[config.mk]
export PLATFORM = asap7
export DESIGN_NAME = video_timing
export DESIGN_NICKNAME = d
export VERILOG_FILES = /design/src/rtl/video_pkg.sv /design/src/rtl/video_delay_line.sv /design/src/rtl/video_timing.sv
export SDC_FILE = /design/constraint.sdc
export NUM_CORES = 1
export LEC_CHECK = 0
export BUFFER_PORTS_ARGS = -buffer_cell BUFx4_ASAP7_75t_R
export CORE_UTILIZATION = 62
export CORNER = TC
export CTS_CLUSTER_SIZE = 12
export DETAILED_ROUTE_END_ITERATION = 10
export PLACE_DENSITY = 0.95
export SETUP_SLACK_MARGIN = 15.0
export SYNTH_ARGS = -nofsm -noshare
export SYNTH_HDL_FRONTEND = slang
export SYNTH_SLANG_ARGS = --single-unit
[constraint.sdc]
# times in ps, capacitances in fF
create_clock -name clock -period 810 [get_ports clock]
set_input_delay 40.5 -clock clock [delete_from_list [all_inputs] [get_ports clock]]
set_output_delay 40.5 -clock clock [all_outputs]
set_load 2 [all_outputs]
[src/rtl/video_pkg.sv]
// Shared video definitions: default raster geometry, the timing bundle carried
// down the output pipeline, and a helper to derive line/frame totals.
package video_pkg;

  localparam int NTSC_ACTIVE_H = 256;
  localparam int NTSC_FRONT_H  = 9;
  localparam int NTSC_SYNC_H   = 51;
  localparam int NTSC_BACK_H   = 25;
  localparam int NTSC_ACTIVE_V = 240;
  localparam int NTSC_FRONT_V  = 5;
  localparam int NTSC_SYNC_V   = 1;
  localparam int NTSC_BACK_V   = 16;

  localparam int MAX_PIPE_DELAY = 15;

  // Internal, active-high view of the raster; polarity is applied at the pins.
  typedef struct packed {
    logic hsync;
    logic vsync;
    logic active;
    logic frame_start;
  } timing_t;

  function automatic int total_span(input int active, input int front,
                                    input int sync, input int back);
    return active + front + sync + back;
  endfunction

endpackage

[src/rtl/video_delay_line.sv]
// Clock-enabled shift register of configurable depth and width, clearing to a
// fixed idle value; DEPTH = 0 is a plain wire.
module video_delay_line #(
  parameter int               DEPTH       = 2,
  parameter int               WIDTH       = 1,
  parameter logic [WIDTH-1:0] CLEAR_VALUE = '0
) (
  input  logic             clock,
  input  logic             reset,
  input  logic             enable,
  input  logic [WIDTH-1:0] data,
  output logic [WIDTH-1:0] delayed
);

  if (DEPTH == 0) begin : g_pass
    assign delayed = data;
  end else begin : g_pipe
    logic [WIDTH-1:0] stage_q [DEPTH];

    always_ff @(posedge clock or negedge reset) begin
      if (!reset) begin
        // NOTE: this array is cleared on reset because it is a handful of flops
        // whose contents reach the pins; large data buffers would be left unreset.
        for (int i = 0; i < DEPTH; i++) stage_q[i] <= CLEAR_VALUE;
      end else if (enable) begin
        // NOTE: non-blocking assignments make every stage sample its neighbour's
        // pre-edge value, so the order of these statements does not matter.
        stage_q[0] <= data;
        for (int i = 1; i < DEPTH; i++) stage_q[i] <= stage_q[i-1];
      end
    end

    assign delayed = stage_q[DEPTH-1];
  end

endmodule

[src/rtl/video_timing.sv]
// Raster timing generator: x/y counters with registered early decode, plus
// sync/de/frame strobes delayed to match the downstream pixel pipeline.
module video_timing
  import video_pkg::*;
#(
  parameter int ACTIVE_H   = NTSC_ACTIVE_H,
  parameter int FRONT_H    = NTSC_FRONT_H,
  parameter int SYNC_H     = NTSC_SYNC_H,
  parameter int BACK_H     = NTSC_BACK_H,
  parameter int ACTIVE_V   = NTSC_ACTIVE_V,
  parameter int FRONT_V    = NTSC_FRONT_V,
  parameter int SYNC_V     = NTSC_SYNC_V,
  parameter int BACK_V     = NTSC_BACK_V,
  parameter bit HSYNC_POL  = 1'b0,
  parameter bit VSYNC_POL  = 1'b0,
  parameter int PIPE_DELAY = 2,
  parameter int COORD_W    = 10
) (
  input  logic               clock,
  input  logic               reset,
  input  logic               enable,
  output logic [COORD_W-1:0] out_x,
  output logic [COORD_W-1:0] out_y,
  output logic               out_active,
  output logic               out_line_start,
  output logic               out_frame_start,
  output logic               out_hsync,
  output logic               out_vsync,
  output logic               out_de,
  output logic               out_frame_start_d
);

  localparam int TOTAL_H = total_span(ACTIVE_H, FRONT_H, SYNC_H, BACK_H);
  localparam int TOTAL_V = total_span(ACTIVE_V, FRONT_V, SYNC_V, BACK_V);

  if (TOTAL_H > (1 << COORD_W) || TOTAL_V > (1 << COORD_W) ||
      SYNC_H == 0 || SYNC_V == 0 ||
      PIPE_DELAY < 0 || PIPE_DELAY > MAX_PIPE_DELAY) begin : g_bad_config
    $error("video_timing: geometry does not fit COORD_W, zero sync width, or PIPE_DELAY out of range");
  end

  localparam logic [COORD_W-1:0] X_LAST = COORD_W'(TOTAL_H - 1);
  localparam logic [COORD_W-1:0] Y_LAST = COORD_W'(TOTAL_V - 1);

  function automatic timing_t decode(input logic [COORD_W-1:0] x,
                                     input logic [COORD_W-1:0] y);
    int      xi;
    int      yi;
    timing_t t;
    xi            = int'(x);
    yi            = int'(y);
    t.active      = (xi < ACTIVE_H) && (yi < ACTIVE_V);
    t.hsync       = (xi >= ACTIVE_H + FRONT_H) && (xi < ACTIVE_H + FRONT_H + SYNC_H);
    t.vsync       = (yi >= ACTIVE_V + FRONT_V) && (yi < ACTIVE_V + FRONT_V + SYNC_V);
    t.frame_start = (xi == 0) && (yi == 0);
    return t;
  endfunction

  localparam timing_t RESET_EARLY = decode('0, '0);

  logic [COORD_W-1:0] x_q, y_q, x_n, y_n;
  logic               line_start_q;
  timing_t            early_q;
  timing_t            delayed;

  always_comb begin
    // NOTE: defaults first so every path assigns both outputs and no latch forms.
    x_n = x_q + COORD_W'(1);
    y_n = y_q;
    if (x_q == X_LAST) begin
      x_n = '0;
      y_n = (y_q == Y_LAST) ? '0 : y_q + COORD_W'(1);
    end
  end

  // Early outputs decode the counters' next value so they move with out_x/out_y.
  always_ff @(posedge clock or negedge reset) begin
    if (!reset) begin
      x_q          <= '0;
      y_q          <= '0;
      early_q      <= RESET_EARLY;
      line_start_q <= 1'b1;
    end else if (enable) begin
      x_q          <= x_n;
      y_q          <= y_n;
      early_q      <= decode(x_n, y_n);
      line_start_q <= (x_n == '0);
    end
  end

  video_delay_line #(
    .DEPTH       (PIPE_DELAY),
    .WIDTH       ($bits(timing_t)),
    .CLEAR_VALUE ('0)
  ) u_delay (
    .clock   (clock),
    .reset   (reset),
    .enable  (enable),
    .data    (early_q),
    .delayed (delayed)
  );

  assign out_x             = x_q;
  assign out_y             = y_q;
  assign out_active        = early_q.active;
  assign out_line_start    = line_start_q;
  assign out_frame_start   = early_q.frame_start;
  assign out_hsync         = HSYNC_POL ? delayed.hsync : ~delayed.hsync;
  assign out_vsync         = VSYNC_POL ? delayed.vsync : ~delayed.vsync;
  assign out_de            = delayed.active;
  assign out_frame_start_d = delayed.frame_start;

endmodule

==> impl_metrics.json, run 1 <==
{
  "crit_required_ps": 857,
  "drive_gt1_share_pct": 33.7,
  "cap_violations": 0,
  "drt_iter0_drc": 60,
  "critPathCaptureType": "register",
  "synth-xor-area-share_pct": 7.18,
  "synth_comb_area_leader": "simple AND/OR/NAND/NOR gates",
  "cts_tree": "built",
  "clock_latency_ps": 51,
  "synth_compound_gate_area_share_pct": 17.1,
  "io_pins": 30,
  "grt_pass1_vias": 1934,
  "yosysMostFrequentCell": "DFFASRHQNx1",
  "cp-start-kind": "register",
  "synth_cell_types": 34,
  "hold_violations": 0,
  "crit_path_max_fanout": 15,
  "rows": 25,
  "clk_root_buffer_cell": "BUFx2",
  "path_clk_slew_ps": 32,
  "setup_tns_ps": 0,
  "rsz0062_at_grt": "no",
  "dpl_cell_area_um2": 34.3,
  "grtUsageTotal_pct": 8.63,
  "cts_setup_buffers": 0,
  "syn_area_per_cell_um2": 0.140,
  "avgRoutedWirePerCell_um": 1.64,
  "grt_util_m2_pct": 18.5,
  "place_congestion": 0.521,
  "die_y_um": 8.87,
  "core_area_um2": 45.9,
  "stdcell_count": 320,
  "power_leakage_nw": 26.7,
  "reg2reg_slack_ps": 462,
  "grt_pass1_wl_um": 873,
  "setup_viol": 0,
  "gr-usage-m3_pct": 18.4,
  "fin_crit_ps": 348,
  "hold_class": "in -> async",
  "period_share_pct": 43.0,
  "vias_per_cell": 6.55,
  "hold_ws_ps": 12.6,
  "syn-cell-area_um2": 29.2,
  "drcViolationCount": 0,
  "relSlewSlack_pct": 42.4,
  "yosys.area_share.simple_pct": 25.7,
  "r2r-start": "out_x[1]",
  "status": "completed",
  "die_width_um": 8.87,
  "nNetsFinal": 272,
  "diodes": 0,
  "r2r-end": "early_q[2]",
  "ant_nets": 0,
  "cts_max_path_buffers": 2,
  "syn_inst": 209,
  "ys_seq_area_share_pct": 42.8,
  "n_fill_cell": 221,
  "reg2reg_depth": 6,
  "maxSlewViolCount": 0,
  "skew_ps": 4.71,
  "vias": 2097,
  "ys_top_cells_by_area": "DFFASRHQNx1 (43%), XNOR2x2 (6.6%), OA21x2 (4.5%)",
  "synth_ff_type": "DFFASRHQNx1",
  "ys_warn_count": 1,
  "initial_core_util_pct": 63.7,
  "synth_fa_ha_area_share_pct": 0,
  "grt_busiest_layer": "M2",
  "cp_data_arrival_time_ps": 395,
  "yosysTopAreaCell": "DFFASRHQNx1",
  "port_buffers": 29,
  "grt-ovfl-total": 0,
  "powerDensity_nw_per_um2": 4610,
  "die_area_um2": 78.6,
  "final_cell_area_um2": 35.2,
  "yosys.area.top_type_share_pct": 42.8,
  "cts_htree_levels": 2,
  "grt_max_degree": 34,
  "clock.fmax_mhz": 2870,
  "worst_slew_pin_slew_ps": 184,
  "numCtsBuffers": 5,
  "use_m4_pct": 3.07,
  "ir_drop_v": 0.00118,
  "async_flop_share_pct": 100,
  "drt_wl_total_um": 525,
  "firstDrtPassIters": 3,
  "critical_path_class": "reg -> reg",
  "cts_sinks": 33,
  "syn_to_final_growth_pct": 20.5,
  "synth_seq_cells": 33,
  "hpwl_um": 392,
  "ys_top_cells_by_count": "DFFASRHQNx1 (33), INVx1 (28), NAND2x1 (15), OA21x2 (13), OR3x1 (13)",
  "placed_cells": 311
}
-- worst max-delay path, stage by stage, from the launching register on --
cell         delay [ps]
DFFASRHQNx1          81
AND4x2               48
AND4x2               66
AND3x1               42
XNOR2x2              40
OA211x2              38
AO22x2               28
-- repair_timing --
| item | in CTS | in global routing |
|---|---|---|
| hold buffers | 1 | 0 |
| resized for setup | 0 | 0 |
| hold endpoints to repair | 23 | 0 |
-- state kept, by name, indices dropped and copies added (netlist names) --
signal and count:
u_delay.delayed 4, out_line_start 1, early_q 2, u_delay.g_pipe.stage_q 4, out_y 10, out_active 1
out_x 10, out_frame_start 1
-- worst max-delay path by stage --
| stage | from | end | slack, ps | depth (start not counted) |
|---|---|---|---|---|
| floorplan | out_x[0] | early_q[2] | 502 | 6 |
| CTS | out_x[0] | early_q[2] | 465 | 6 |
| detailed placement | out_x[0] | early_q[2] | 468 | 6 |
| global route | out_x[8] | early_q[2] | 458 | 6 |
| global placement | out_x[0] | early_q[2] | 473 | 6 |
| finish | out_x[1] | early_q[2] | 462 | 6 |
-- layout make-up --
cell class | instances | area, um^2 | area share [%]
multi-input combinational | 136 | 14.6 | 41.5
sequential | 33 | 12.5 | 35.5
inverter | 30 | 1.34 | 3.81
clock buffer | 8 | 0.846 | 2.40
timing repair buffer | 30 | 3.03 | 8.61
tap | 50 | 1.46 | 4.14
tie | 33 | 1.44 | 4.10
-- through the flow --
stage                     setup WS (ps)  power, mW  utilization, %
after floorplan                     502      0.110               -
after global placement              473      0.128            74.7
after detailed placement            468      0.129            74.7
after CTS                           465      0.163            76.7
after global routing                458      0.168            76.7
final                               462      0.163            76.7
-- routing by layer --
layer | part of all wire, % | routed length, um | vias to the layer above
M7 | 0 | 0 | -
M6 | 0 | 0 | 0
M5 | 2.1 | 11 | 0
M4 | 8.8 | 46 | 20
M3 | 53 | 280 | 121
M2 | 36 | 187 | 1163
M1 | - | - | 793
-- where the power goes --
group	switching (mW)	internal (mW)	total (mW)	leakage, nW
registers	0.0129	0.0511	0.0640	5.61
clock network	0.0161	0.0178	0.0339	1.02
logic	0.0305	0.0340	0.0646	20.0
total	0.0596	0.103	0.163	26.7
-- cell usage in the layout, fill, tap and decap left out, drive strengths merged --
cell and count:
AND2 5, AND3 9, AND4 8, AND5 1, AO21 7, AO22 2
AO31 1, AO32 4, AOI21 6, AOI221 1, BUF 38, DFFASRHQN 33
INV 30, NAND2 15, NAND3 1, NOR2 11, NOR3 2, OA21 13
OA211 5, OAI21 5, OR2 8, OR3 14, OR4 1, OR5 4
TIEHI 33, XNOR2 13
-- logic make-up (layout without fill, tap and decap cells) --
| family | count (synthesis) | after routing |
|---|---|---|
| compound gates | 44 | 44 |
| simple gates | 79 | 79 |
| buf+inv | 39 | 68 |
| xor+xnor | 13 | 13 |
| other cells | 1 | 33 |
| flops | 33 | 33 |
(Power assumes the default switching activity.)
==> inputs of run 2 (changes only) <==
--- a/config.mk
+++ b/config.mk
@@ -6,11 +6,11 @@
 export NUM_CORES = 1
 export LEC_CHECK = 0
 export BUFFER_PORTS_ARGS = -buffer_cell BUFx4_ASAP7_75t_R
-export CORE_UTILIZATION = 62
+export CORE_UTILIZATION = 52
 export CORNER = TC
 export CTS_CLUSTER_SIZE = 12
 export DETAILED_ROUTE_END_ITERATION = 10
-export PLACE_DENSITY = 0.95
+export PLACE_DENSITY = 0.87
 export SETUP_SLACK_MARGIN = 15.0
 export SYNTH_ARGS = -nofsm -noshare
 export SYNTH_HDL_FRONTEND = slang
==> constraint.sdc (replaced) <==
# times in ps, capacitances in fF
create_clock -name clock -period 280 [get_ports clock]
set_input_delay 14 -clock clock [delete_from_list [all_inputs] [get_ports clock]]
set_output_delay 14 -clock clock [all_outputs]
set_load 2 [all_outputs]
==> run 2 against run 1 <==
Net effect:
- the flow now finishes with violations (negative setup slack)
- worst setup slack got worse by 480 ps
- via count rose by 8.3%
- sequential power grew to 2.6 times the previous value
- flip-flop and latch count is the same
- wire length is 9.3% higher
- critical path type unchanged
- critical endpoint is now out_frame_start
- largest power group unchanged
==> impl_metrics.json, run 2 (synthesis gave the netlist of run 1 again) <==
{
  "finish.utilization_pct": 73.4,
  "crit_start": "out_x[3]",
  "pre_cts_ws_ps": -14.9,
  "worst_slew_pin_slew_ps": 148,
  "cpLargestDelayFamily": "simple AND/OR/NAND/NOR gates",
  "drcViolationCount": 0,
  "reg2reg_depth": 6,
  "power_leakage_nw": 34.6,
  "cpPeakStageDelay_ps": 65,
  "crit_chain": "AND4x2, AND4x2, AND4x2, OA211x2, OA211x2, AO31x2",
  "cts_htree_levels": 2,
  "ir_drop_v": 0.00380,
  "stdcell_count": 371,
  "syn_to_final_growth_pct": 36.4,
  "rows": 27,
  "initial_core_util_pct": 53.8,
  "numCtsBuffers": 5,
  "multiInputGateArea_um2": 14.8,
  "mostFrequentLayoutCells": "BUFx3 (41), DFFASRHQNx1 (33), TIEHIx1 (33), BUFx4 (29), INVx1 (28)",
  "status": "finished, violations left",
  "drive_gt1_share_pct": 43.8,
  "place_congestion": 0.500,
  "die_area_um2": 90.2,
  "hold_violations": 0,
  "grtUsageTotal_pct": 8.11,
  "die_width_um": 9.50,
  "cp_data_arrival_time_ps": 331,
  "grt_max_degree": 34,
  "cpMaxStageDelayCell": "DFFASRHQNx1",
  "setup_tns_ps": -66.5,
  "vias_per_cell": 6.12,
  "critical_path_class": "reg -> reg",
  "powerDensity_nw_per_um2": 13300,
  "cp-start-kind": "register",
  "vias": 2271,
  "clock.fmax_mhz": 3370,
  "die_y_um": 9.50,
  "period_share_pct": 106,
  "nNetsFinal": 319,
  "cap_violations": 0,
  "crit_required_ps": 314,
  "core_area_um2": 54.3,
  "relSlewSlack_pct": 53.8,
  "violations": "negative setup slack",
  "port_buffers": 29,
  "cts_max_path_buffers": 2,
  "diodes": 0,
  "grt-ovfl-total": 0,
  "n_fill_cell": 283,
  "crit_path_max_fanout": 8,
  "clk_root_buffer_cell": "BUFx2",
  "skew_ps": 4.81,
  "cts_sinks": 33,
  "path_common_cell": "AND4x2",
  "io_pins": 30,
  "drt_iter0_drc": 29,
  "placed_cells": 355,
  "clock_latency_ps": 51,
  "path_clk_slew_ps": 30,
  "grt_pass1_vias": 2150,
  "critPathCaptureType": "register",
  "firstDrtPassIters": 2,
  "hold_depth": 2,
  "cts_tree": "built",
  "grt_pass1_wl_um": 937,
  "ant_nets": 0,
  "setup_viol": 7,
  "r2r-start": "out_x[3]",
  "layout_commonest_cell": "BUFx3",
  "crit_buf_inv": 0,
  "fin_crit_ps": 297,
  "holdCritStartpoint": "enable",
  "cts_hold_buf": 3,
  "crit_cells": 6,
  "drt_wl_total_um": 574,
  "maxSlewViolCount": 0,
  "hpwl_um": 437,
  "worst_slack_ps": -17.0,
  "hold_class": "in -> reg",
  "rsz0062_at_grt": "yes",
  "seq_area_um2": 12.5,
  "avgRoutedWirePerCell_um": 1.55
}
==> run 2: cell count changes in the layout (fill, tap and decap cells not counted), sizes merged <==
| cell | before | now |
|---|---|---|
| BUF | 38 | 85 |
==> run 2: power by group <==
part	switching, mW	internal (mW)
combinational	0.119	0.146
clock	0.0462	0.0514
sequential	0.0199	0.148
==> run 2: metrics by stage <==
step / hold slack (ps) / power [mW] / cell area (um^2)
after global routing: -0.0141 / 0.548 / 39.9
after global placement: 32.9 / 0.415 / 38.2
after CTS: 1.05 / 0.527 / 39.7
after floorplan: -12.7 / 0.319 / 30.7
after detailed placement: 32.3 / 0.418 / 38.2
final: 4.05 / 0.530 / 39.9
==> run 2: layout make-up <==
class | count | area share (%)
multi-input cells | 136 | 37.2
clock buffers | 8 | 2.12
tie cells | 33 | 3.62
inverters | 30 | 3.37
well taps | 54 | 3.95
repair buffers | 77 | 18.4
flip-flops and latches | 33 | 31.4
==> run 2: layer usage <==
metal	vias up	track usage (%)	wire length [um]
M1	886	-	-
M2	1254	17.0	203
M3	114	17.5	304
M4	17	2.89	52
M5	0	1.92	13
M6	0	0	0
M7	-	0	0
==> run 2: final timing paths <==
kind,endpoint,slack [ps]
worst min-delay path,out_frame_start,4
worst min register to register,u_delay.delayed[2],56
max in group asynchronous,out_frame_start,191
worst max-delay path,out_frame_start,-17
worst max register to register,out_frame_start,-17
min in group asynchronous,u_delay.delayed[0],20
==> run 2: worst reg2reg max path, stage delays in order (launching register included) <==
cell	delay [ps]
DFFASRHQNx1	65
AND4x2	40
AND4x2	51
AND4x2	44
OA211x2	29
OA211x2	30
AO31x2	22
==> run 2: repair_timing <==
item | in CTS | in global routing
gates resized for setup | 2 | 2
setup buffers | 4 | 1
endpoints found under the setup margin | 13 | 13
pin swaps | 6 | 3
endpoints found under the hold margin | 34 | 1
